`src/rtl/mul_arbiter.sv`:
```
// Two-requester round-robin front end for a shift-free add/decrement multiplier.
// Sequences a shared datapath (A reg, B down-counter, P accumulator) through one job at a time.
module mul_arbiter (
    input  logic        clk,
    input  logic        rst,
    input  logic        req0,
    input  logic [15:0] a0,
    input  logic [15:0] b0,
    input  logic        req1,
    input  logic [15:0] a1,
    input  logic [15:0] b1,
    output logic        ack0,
    output logic        ack1,
    output logic [15:0] prod,
    output logic        busy,
    output logic [15:0] data_in,
    output logic        ldA,
    output logic        ldB,
    output logic        ldP,
    output logic        clrP,
    output logic        decB,
    input  logic        eqz,
    input  logic [15:0] p_in
);

    localparam logic [2:0] S_IDLE = 3'd0;
    localparam logic [2:0] S_LDA  = 3'd1;
    localparam logic [2:0] S_LDB  = 3'd2;
    localparam logic [2:0] S_MUL  = 3'd3;
    localparam logic [2:0] S_DONE = 3'd4;

    logic [2:0]  state_q, state_d;
    logic        owner_q, owner_d;
    logic        last_q, last_d;
    logic [15:0] prod_q, prod_d;

    always_comb begin
        state_d = state_q;
        owner_d = owner_q;
        last_d  = last_q;
        prod_d  = prod_q;
        case (state_q)
            S_IDLE: begin
                if (req0 || req1) begin
                    // On a tie the requester that was not served last wins.
                    owner_d = (req0 && req1) ? ~last_q : req1;
                    last_d  = owner_d;
                    state_d = S_LDA;
                end
            end
            S_LDA:  state_d = S_LDB;
            S_LDB:  state_d = S_MUL;
            S_MUL: begin
                if (eqz) begin
                    prod_d  = p_in;
                    state_d = S_DONE;
                end
            end
            S_DONE: state_d = S_IDLE;
            default: state_d = S_IDLE;
        endcase
    end

    // last_q resets to 1 so requester 0 takes the first tie.
    always_ff @(posedge clk or posedge rst) begin
        if (rst) begin
            state_q <= S_IDLE;
            owner_q <= 1'b0;
            last_q  <= 1'b1;
            prod_q  <= 16'd0;
        end else begin
            state_q <= state_d;
            owner_q <= owner_d;
            last_q  <= last_d;
            prod_q  <= prod_d;
        end
    end

    always_comb begin
        ack0    = 1'b0;
        ack1    = 1'b0;
        ldA     = 1'b0;
        ldB     = 1'b0;
        ldP     = 1'b0;
        clrP    = 1'b0;
        decB    = 1'b0;
        data_in = 16'd0;
        case (state_q)
            S_LDA: begin
                ldA     = 1'b1;
                data_in = owner_q ? a1 : a0;
            end
            S_LDB: begin
                ldB     = 1'b1;
                clrP    = 1'b1;
                data_in = owner_q ? b1 : b0;
            end
            S_MUL: begin
                ldP  = ~eqz;
                decB = ~eqz;
            end
            S_DONE: begin
                ack0 = ~owner_q;
                ack1 = owner_q;
            end
            default: ;
        endcase
    end

    assign busy = (state_q != S_IDLE);
    assign prod = prod_q;

endmodule

```
`config.mk`:
```
export PLATFORM = ihp-sg13g2
export DESIGN_NAME = mul_arbiter
export DESIGN_NICKNAME = d
export VERILOG_FILES = /design/src/rtl/mul_arbiter.sv
export SDC_FILE = /design/constraint.sdc
export NUM_CORES = 1
export LEC_CHECK = 0
export ABC_AREA = 1
export ABC_CLOCK_PERIOD_IN_PS = 900
export BUFFER_PORTS_ARGS = -buffer_cell sg13g2_buf_2
export CORE_MARGIN = 24
export CORE_UTILIZATION = 44
export DETAILED_ROUTE_END_ITERATION = 7
export PLACE_DENSITY = 0.82
export SLEW_MARGIN = 10
export SYNTH_ARGS = -nofsm -noshare
export SYNTH_HDL_FRONTEND = slang
export SYNTH_SLANG_ARGS = --single-unit
```
`constraint.sdc`:
```
create_clock -name clk -period 0.9 [get_ports clk]
set_input_delay 0.045 -clock clk [delete_from_list [all_inputs] [get_ports clk]]
set_output_delay 0.045 -clock clk [all_outputs]
set_load 0.01 [all_outputs]
```
==> results of run 1 <==
## report_power, final
group	switching (mW)	internal [mW]
clock	0.214	0.215
combinational	1.84	1.99
sequential	0.180	1.85
## flip-flops by register name (all words and copies together) (netlist names)
name and cells:
last_q 1, owner_q 1, state_q 3, prod 16
## how the worst max path moves through the flow
stage                     startpoint  slack (ns)    endpoint  cells past startpoint
after floorplan           state_q[0]        0.08     prod[3]                      7
after global placement    state_q[0]        0.06    prod[10]                      6
after detailed placement  state_q[0]       0.009     prod[6]                      6
after CTS                 state_q[2]       -0.09  data_in[8]                      7
after global routing      state_q[0]       -0.20  data_in[8]                      7
final                     state_q[0]       -0.13  data_in[8]                      7
## worst reg2reg max path, delay by kind of cell, from the launching register on
family / cells / stage delay, ns
buffers and inverters: 3 / 0.27
flip-flops: 1 / 0.21
AND/OR/NAND/NOR: 4 / 0.34
## final cells by class
class                   instances  area share (%)
clock buffers                   5           1.505
clock inverters                 3          0.3387
inverters                      45           5.194
multi-input cells             183           33.16
flip-flops and latches         21           21.49
repair buffers                171           38.31
## per-layer routing
| layer | share of wire, % | track usage (%) |
|---|---|---|
| Metal5 | 0 | 0 |
| Metal3 | 34 | 9.266 |
| Metal2 | 60 | 22.88 |
| Metal4 | 5.8 | 0 |
## Yosys cell counts
cell type / count
o21ai_1: 32
buf_4: 1
inv_2: 1
a21oi_1: 2
dfrbpq_1: 21
nand2b_1: 1
nor2_2: 3
nor2_1: 3
nor4_1: 2
nand3_1: 3
nor3_2: 1
inv_1: 44
buf_8: 1
buf_2: 9
nand2_1: 120
buf_1: 8
nand4_1: 16
## cell usage in the layout, fill, tap and decap left out, drive strengths merged
cell,netlist,layout
a21oi,2,2
buf,19,176
dfrbpq,21,21
inv,45,48
nand2,120,120
nand2b,1,1
nand3,3,3
nand4,16,16
nor2,6,6
nor3,1,1
nor4,2,2
o21ai,32,32
## repair_timing
item	CTS	global route
setup buffers	12	8
resized for setup	27	53
endpoints found under the setup margin	24	43
pin swaps	5	7
## cells by family after synthesis
kind of cell | after synthesis | share of synthesized area (%)
and+or+nand+nor | 149 | 39.99
buffers and inverters | 64 | 14.46
AOI/OAI and AO/OA | 34 | 10.51
DFF | 21 | 35.04
==> metrics.yaml, run 1 <==
status: "finished with violations"
violations: "setup timing"
pin_count: 125
critical-path-top-delay-family: "simple AND/OR/NAND/NOR gates"
diodes: 0
gp_congestion: 0.5154
syn_nets: 353
cp_max_fo: 4
yosysTopAreaCellShare_pct: 35.04
cts.sinks: 21
final_cell_area_um2: 4821
fin_skew_ns: 0.003457
fin_util_pct: 78.15
fillers: 299
insertion_delay_ns: 0.19
ys_types: 17
fanout_violations: 0
dr_wl_metal3_um: 3520
synth_area_leaders: "dfrbpq_1 35%, nand2_1 30%, o21ai_1 9.9%"
wl_metal4_um: 603
tritoncts: "built"
slew_headroom_pct: 91.88
min_delay_path_depth: 3
crit_required_ns: 0.85
wire_per_inst_um: 24.09
clkTransAtPathRegs_ns: 0.04
htree_levels: 2
ys_seq_elements: 21
grt_max_degree: 9
regArea_um2: 1036
first_pass_iters: 4
layoutNonFillerInstCount: 428
cap_violations: 0
drc: 0
cp_cell_sequence: "nor2_2, inv_2, nor2_2, buf_2, nand2_1, nand2_1, buf_2"
r2r-start: "state_q[2]"
multi_input_area_um2: 1598
leakage_nw: 125.7
timing.final.crit_share_pct: 114.9
die_w_um: 129.7
min-delay-start: "p_in[3]"
numCtsBuffers: 5
criticalPathCategory: "register to output pin"
vias: 2202
min_path_type: "primary input to register"
powerDensity_nw_per_um2: 1305
rrSetupSlack_ns: -0.03
track_usage_pct: 7.631
critPathArrivalTime_ns: 0.99
antenna_found_initial: 0
max_freq_mhz: 967.2
synth_warnings: 1
r2r_end: "prod[6]"
dieArea_um2: 16820
clockBufferDepth: 2
timing.hold.ws_ns: 0.02527
num_rows: 20
fin_crit_ns: 1.034
finalSetupTns_ns: -2.251
critPathMaxStageDelay_ns: 0.22
syn_inst: 268
dpl_cell_area_um2: 4155
yosysTopAreaCell: "dfrbpq_1"
syn_area_um2: 2936
worstMarginPinSlew_ns: 0.2036
grt_pass1_vias: 2109
synth.yosys.seq_area_share_pct: 35.04
initial_core_util_pct: 47.59
coreArea_um2: 6169
cp.buffers_inverters: 3
nWellTaps: 0
finalHoldViolCount: 0
layout-drive-gt1-share_pct: 46.03
antenna_left: 0
place_ws_ns: 0.009338
cts.root.buffer_cell: "buf_4"
synthToLayoutAreaGrowth_pct: 64.22
crit_path_end_kind: "output pin"
fin_ws_ns: -0.1339
grt_pass1_wl_um: 14440
io_buffers: 124
rsz0062_at_grt: "true"
post-dp-hpwl_um: 8146
drt-vias-per-instance: 5.145
die_y_um: 129.7
worst-r2r-cell-count: 7
synth.avg_cell_area_um2: 10.95
cts_hold_repair.buffers: 0
drt-metal2-wl_um: 6188
slew_viol_final: 0
total_power_mw: 6.290
cp_slowest_cell: "dfrbpq_2"
drtIter0Drc: 157
wirelength_um: 10310
final_net_count: 512
place_inst: 405
setup.worst_path.start_class: "register"
gr-total-overflow: 0
peakVddDrop_mv: 23.00
min_to: "prod[3]"
final-setup-viol-count: 29
Note: power is estimated with default switching activity, not from simulation.
==> run 2: changes to the inputs <==
--- a/config.mk
+++ b/config.mk
@@ -8,10 +8,12 @@
 export ABC_AREA = 1
 export ABC_CLOCK_PERIOD_IN_PS = 900
 export BUFFER_PORTS_ARGS = -buffer_cell sg13g2_buf_2
+export CELL_PAD_IN_SITES_DETAIL_PLACEMENT = 0
+export CELL_PAD_IN_SITES_GLOBAL_PLACEMENT = 1
 export CORE_MARGIN = 24
-export CORE_UTILIZATION = 44
+export CORE_UTILIZATION = 30
 export DETAILED_ROUTE_END_ITERATION = 7
-export PLACE_DENSITY = 0.82
+export PLACE_DENSITY_LB_ADDON = 0.1
 export SLEW_MARGIN = 10
 export SYNTH_ARGS = -nofsm -noshare
 export SYNTH_HDL_FRONTEND = slang
==> run 2 against run 1 <==
- the run still ends with setup timing unresolved
- count of clock-buffer cells in the layout unchanged
- utilization decreased by 27 points
- setup slack improved by 0.040 ns
- non-clock buffer count increased by 8
- sequential power about the same
- clock skew increased by 0.0022 ns
- combinational power decreased by 6.3%
- critical path depth unchanged
- worst hold slack improved by 0.00061 ns
- wire length decreased by 2.8%
- largest power group unchanged
==> metrics.yaml, run 2 (same netlist as run 1, synthesis figures left out) <==
antenna_left: 0  # unchanged
timing.final.crit_share_pct: 110.4  # -4.5 points
powerDensity_nw_per_um2: 1261  # -3.3%
intPower_mw: 3.875  # -4.6%
num_rows: 25  # +25%
slew_headroom_pct: 90.82  # -1.1 points
post-dp-hpwl_um: 8264  # +1.4%
layout_common_cells: "128 x buf_2, 93 x nand2_1, 45 x inv_1"
criticalPathCategory: "register to output pin"
track_usage_pct: 5.981  # -1.6 points
die_y_um: 146.9  # +13%
rsz0062_at_grt: "true"
io_buffers: 124  # unchanged
final_common_cell: "buf_2"
die_w_um: 146.9  # +13%
pin_count: 125  # unchanged
initial_core_util_pct: 31.42  # -16 points
grt_max_degree: 9  # unchanged
gr-total-overflow: 0  # unchanged
cp_max_fo: 8  # +4
final_net_count: 520  # +1.6%
cts_hold_repair.buffers: 0  # unchanged
finalHoldViolCount: 0  # unchanged
swShare_pct: 35.69  # +0.25 points
place_inst: 407  # +0.49%
vias: 2002  # -9.1%
insertion_delay_ns: 0.19  # about the same
fin_util_pct: 51.13  # -27 points
nWellTaps: 0  # unchanged
crit_required_ns: 0.85  # about the same
cts.root.buffer_cell: "buf_4"
antenna_found_initial: 0  # unchanged
drtIter0Drc: 65  # -59%
critPathArrivalTime_ns: 0.95  # -0.04 ns
crit_path_end_kind: "output pin"
fin_skew_ns: 0.005676  # +0.002219 ns
grt_pass1_wl_um: 14240  # -1.4%
place_ws_ns: 0.001884  # -0.007454 ns
fanout_violations: 0  # unchanged
setup.worst_path.start_class: "register"
numCtsBuffers: 5  # unchanged
htree_levels: 2  # unchanged
layout-drive-gt1-share_pct: 44.27  # -1.8 points
cap_violations: 0  # unchanged
max_freq_mhz: 1007  # +4.1%
clkPwrFrac_pct: 7.0  # +0.2 points
min_path_type: "primary input to register"
diodes: 0  # unchanged
drt-vias-per-instance: 4.592  # -11%
gp_congestion: 0.5635  # +9.3%
fin_ws_ns: -0.09352  # +0.04034 ns
worstMarginPinSlew_ns: 0.2302  # +0.02662 ns
layoutNonFillerInstCount: 436  # +1.9%
grt_pass1_vias: 2079  # -1.4%
final-setup-viol-count: 19  # -34%
p_comb_share_pct: 59.6  # -1.3 points
synthToLayoutAreaGrowth_pct: 62.73
tritoncts: "built"
worst-r2r-cell-count: 10  # +3
clockBufferDepth: 2  # unchanged
first_pass_iters: 4  # unchanged
coreArea_um2: 9344  # +51%
dieArea_um2: 21590  # +28%
fin_crit_ns: 0.9935  # -0.04034 ns
p_switching_mw: 2.150  # -3.5%
wirelength_um: 10020  # -2.8%
min_delay_path_depth: 3  # unchanged
drc: 0  # unchanged
violations: "setup timing"
seq_power_share_pct: 33.3  # +1.0 points
peakVddDrop_mv: 27.52  # +20%
fillers: 634  # +110%
slew_viol_final: 0  # unchanged
leakage_nw: 305.6  # +140%
rrSetupSlack_ns: -0.07  # -0.04 ns
status: "finished with violations"
largest_reg_flops: 16  # unchanged
wire_per_inst_um: 22.98  # -4.6%
clkTransAtPathRegs_ns: 0.05  # about the same
cts.sinks: 21  # unchanged
==> run 2: cell count changes in the layout (fill, tap and decap cells not counted), sizes merged <==
cell	previous run	this run
buf	176	184
==> run 2: metal layers <==
metal	wire length [um]	share of wire (%)	GRT usage, %
Metal4	50	0.50	0
Metal5	0	0	0
Metal2	5848	58	15.00
Metal3	4121	41	9.542
==> run 2: layout make-up <==
type                    instances  area, um2  area share, %
clock buffers                   5      72.58          1.519
clock inverters                 3      16.33         0.3418
inverters                      45      250.4          5.241
multi-input cells             183       1606          33.61
flip-flops and latches         21       1036          21.69
repair buffers                179       1796          37.60
==> run 2: worst max-delay path: stages (launching register included) <==
cell	delay [ns]
dfrbpq_2	0.20
nor2_2	0.07
inv_2	0.04
nor2_2	0.13
buf_8	0.14
nand2_2	0.06
nand2_2	0.05
buf_8	0.07
==> run 2: final timing paths <==
check | from | end
worst min register to register | prod[0] | prod[0]
worst max-delay path | state_q[0] | data_in[15]
worst min-delay path | p_in[9] | prod[9]
max in group asynchronous | rst | prod[1]
worst max register to register | state_q[0] | state_q[0]
min in group asynchronous | rst | prod[8]
==> run 2: power groups by stage <==
| stage | clock (mW) | combinational (mW) | sequential [mW] |
|---|---|---|---|
| CTS | 0.438 | 3.13 | 2.01 |
| floorplan | 0 | 1.43 | 2.04 |
| finish | 0.424 | 3.59 | 2.01 |
| detailed placement | 0 | 2.66 | 2.02 |
| global placement | 0 | 2.65 | 2.01 |
| global route | 0.475 | 3.99 | 2.04 |
==> run 2: per-stage QoR <==
| step | hold WS, ns | TNS, ns | total power [mW] | area (um2) |
|---|---|---|---|---|
| after floorplan | 0.1537 | 0 | 3.466 | 2936 |
| after global routing | 0.01724 | -3.701 | 6.504 | 4777 |
| after global placement | 0.2214 | 0 | 4.669 | 4173 |
| after CTS | 0.01985 | -1.885 | 5.579 | 4532 |
| after detailed placement | 0.2233 | 0 | 4.687 | 4173 |
| final | 0.02588 | -1.305 | 6.026 | 4777 |
==> run 2: what timing repair did <==
| item | 4_1_cts | 5_1_grt |
|---|---|---|
| setup endpoints to repair | 22 | 44 |
| resized for setup | 28 | 41 |
| setup buffers | 19 | 6 |
| gates cloned | 0 | 0 |
| pin swaps | 3 | 2 |
==> run 3: changes to the inputs <==
--- a/config.mk
+++ b/config.mk
@@ -5,13 +5,12 @@
 export SDC_FILE = /design/constraint.sdc
 export NUM_CORES = 1
 export LEC_CHECK = 0
-export ABC_AREA = 1
 export ABC_CLOCK_PERIOD_IN_PS = 900
 export BUFFER_PORTS_ARGS = -buffer_cell sg13g2_buf_2
 export CELL_PAD_IN_SITES_DETAIL_PLACEMENT = 0
 export CELL_PAD_IN_SITES_GLOBAL_PLACEMENT = 1
 export CORE_MARGIN = 24
-export CORE_UTILIZATION = 30
+export CORE_UTILIZATION = 31
 export DETAILED_ROUTE_END_ITERATION = 7
 export PLACE_DENSITY_LB_ADDON = 0.1
 export SLEW_MARGIN = 10
==> constraint.sdc (replaced) <==
create_clock -name clk -period 0.9 [get_ports clk]
set_input_delay 0.18 -clock clk [delete_from_list [all_inputs] [get_ports clk]]
set_output_delay 0.18 -clock clk [all_outputs]
set_load 0.05 [all_outputs]
==> run 3 against run 2 <==
- the flow still finishes with violations (setup timing)
- die area decreased by 8.9%
- via count is 22% lower
- wire length decreased by 13%
- first-iteration DRC count fell by 15%
- non-clock buffer count down 11
- largest cell class unchanged
- count of clock-buffer cells in the layout stayed put
- cell area shrank 2.2%
- combinational power up 57%
==> metrics.yaml, run 3 <==
status: "finished with violations"
violations: "setup timing"
numCtsBuffers: 5  # unchanged
drc: 0  # unchanged
initial_core_util_pct: 32.93  # +1.5 points
worstMarginPinSlew_ns: 0.1819  # -0.04833 ns
final_common_cell: "buf_2"
wire_per_inst_um: 27.42  # +19%
setup.worst_path.start_class: "register"
synth_area_leaders: "dfrbpq_1 39%, mux2_1 18%, and2_1 6.5%"
io_buffers: 124  # unchanged
worst-r2r-cell-count: 5  # -5
min_to: "prod[5]"
drt-vias-per-instance: 4.878  # +6.2%
critPathArrivalTime_ns: 1.03  # +0.08 ns
final_net_count: 403  # -23%
die_y_um: 140.3  # -4.5%
dieArea_um2: 19670  # -8.9%
criticalPathCategory: "register to output pin"
fin_crit_ns: 1.214  # +0.2206 ns
grt_pass1_vias: 1770  # -15%
max_freq_mhz: 823.7  # -18%
die_w_um: 140.3  # -4.5%
cts.root.buffer_cell: "buf_4"
wirelength_um: 8747  # -13%
synth_warnings: 1  # unchanged
crit_required_ns: 0.72  # -0.13 ns
slew_headroom_pct: 92.75  # +1.9 points
final-setup-viol-count: 40  # +21
peakVddDrop_mv: 12.56  # -54%
syn_inst: 158  # -41%
post-dp-hpwl_um: 7596  # -8.1%
layout_common_cells: "108 x buf_2, 26 x mux2_1, 24 x buf_4"
min_path_type: "primary input to register"
grt_max_degree: 9  # unchanged
fillers: 452  # -29%
multi_input_area_um2: 1421  # -12%
min-delay-start: "p_in[5]"
fin_skew_ns: 0.002155  # -0.003521 ns
gr-total-overflow: 0  # unchanged
synth.avg_cell_area_um2: 16.70  # +52%
total_power_mw: 8.154  # +35%
cts.sinks: 21  # unchanged
synth_common_cells: "26 x mux2_1, 21 x dfrbpq_1, 19 x and2_1, 17 x a21oi_1, 17 x o21ai_1"
antenna_left: 0  # unchanged
antenna_found_initial: 0  # unchanged
drtIter0Drc: 55  # -15%
timing.hold.ws_ns: 0.1800  # +0.1541 ns
nWellTaps: 0  # unchanged
powerDensity_nw_per_um2: 1746  # +38%
leakage_nw: 253.7  # -17%
regArea_um2: 1036  # unchanged
slew_viol_final: 0  # unchanged
finalHoldViolCount: 0  # unchanged
fin_ws_ns: -0.3141  # -0.2206 ns
yosysTopAreaCell: "dfrbpq_1"
tritoncts: "built"
cp_max_fo: 8  # unchanged
layout-drive-gt1-share_pct: 57.05  # +13 points
gp_congestion: 0.5697  # +1.1%
largest_reg_flops: 16  # unchanged
r2r-start: "state_q[0]"
r2r_end: "prod[14]"
cap_violations: 0  # unchanged
diodes: 0  # unchanged
clockBufferDepth: 2  # unchanged
coreArea_um2: 8012  # -14%
rsz0062_at_grt: "true"
synth.yosys.seq_area_share_pct: 39.00  # +4.0 points
insertion_delay_ns: 0.19  # about the same
rrSetupSlack_ns: -0.06  # about the same
track_usage_pct: 6.058  # +0.076 points
syn_area_um2: 2638  # -10%
synthToLayoutAreaGrowth_pct: 77.03
vias: 1556  # -22%
finalSetupTns_ns: -6.038  # -4.733 ns
num_rows: 23  # -8.0%
pin_count: 125  # unchanged
min_delay_path_depth: 2  # -1
yosysMostFrequentCell: "mux2_1"
syn_nets: 243  # -31%
synthFlopType: "dfrbpq_1"
ys_types: 24  # +7
place_ws_ns: -0.09874  # -0.1006 ns
fanout_violations: 0  # unchanged
first_pass_iters: 4  # unchanged
yosysTopAreaCellShare_pct: 39.00  # +4.0 points
crit_path_end_kind: "output pin"
clkTransAtPathRegs_ns: 0.04  # about the same
grt_pass1_wl_um: 12780  # -10%
ys_seq_elements: 21  # unchanged
htree_levels: 2  # unchanged
timing.final.crit_share_pct: 134.9  # +25 points
## run 3: logic make-up (layout without fill, tap and decap cells)
kind of cell           Yosys count  in the layout  synth area share (%)
DFF                             21             21                 39.00
buffers and inverters           20            181                 8.597
AOI/OAI and AO/OA               35             35                 12.10
and+or+nand+nor                 49             49                 17.13
muxes                           33             33                 23.18
## run 3: worst max-delay path by stage
stage                     from          end  slack (ns)  depth (start not counted)
floorplan           state_q[0]  data_in[10]       -0.26                          5
global placement       owner_q  data_in[14]        -0.1                          6
detailed placement     owner_q  data_in[14]        -0.1                          6
CTS                    owner_q  data_in[14]       -0.29                          6
global route           owner_q   data_in[9]       -0.38                          6
finish                 owner_q  data_in[11]       -0.31                          7
## run 3: routing by layer
layer / global-route usage (%) / wire length, um / up-vias
Metal5: 0 / 0 / -
Metal4: 0 / 18 / 0
Metal3: 10.13 / 4064 / 6
Metal2: 14.59 / 4664 / 655
Metal1: - / - / 895
## run 3: critical path, stage by stage, from the launching register on
cell and delay (ns):
dfrbpq_2 0.21, buf_8 0.09, buf_16 0.07, buf_1 0.07, mux2_1 0.13, nand3_1 0.07, o21ai_1 0.06, buf_4 0.15
## run 3: repair_timing
item,CTS,global route
pin swaps,16,12
gates resized for setup,55,15
setup buffers,6,7
hold buffers,0,0
setup endpoints to repair,41,43
## run 3: power breakdown
group / switching (mW) / internal (mW)
clock network: 0.208 / 0.215
logic: 2.86 / 2.78
registers: 0.182 / 1.91
total: 3.25 / 4.90
## run 3: final cells by class
cell class	count	share of cell area, %
flip-flops and latches	21	22.18
multi-input cells	117	30.42
inverters	5	0.9324
clock inverters	3	0.3497
clock buffers	5	1.554
repair buffers	168	44.56
## run 3: metrics by stage
stage	instance area, um2	cells	util [%]
floorplan	2794	158	-
global placement	4039	303	50.41
detailed placement	4039	303	50.41
CTS	4525	317	56.48
global route	4670	319	58.29
finish	4670	319	58.29
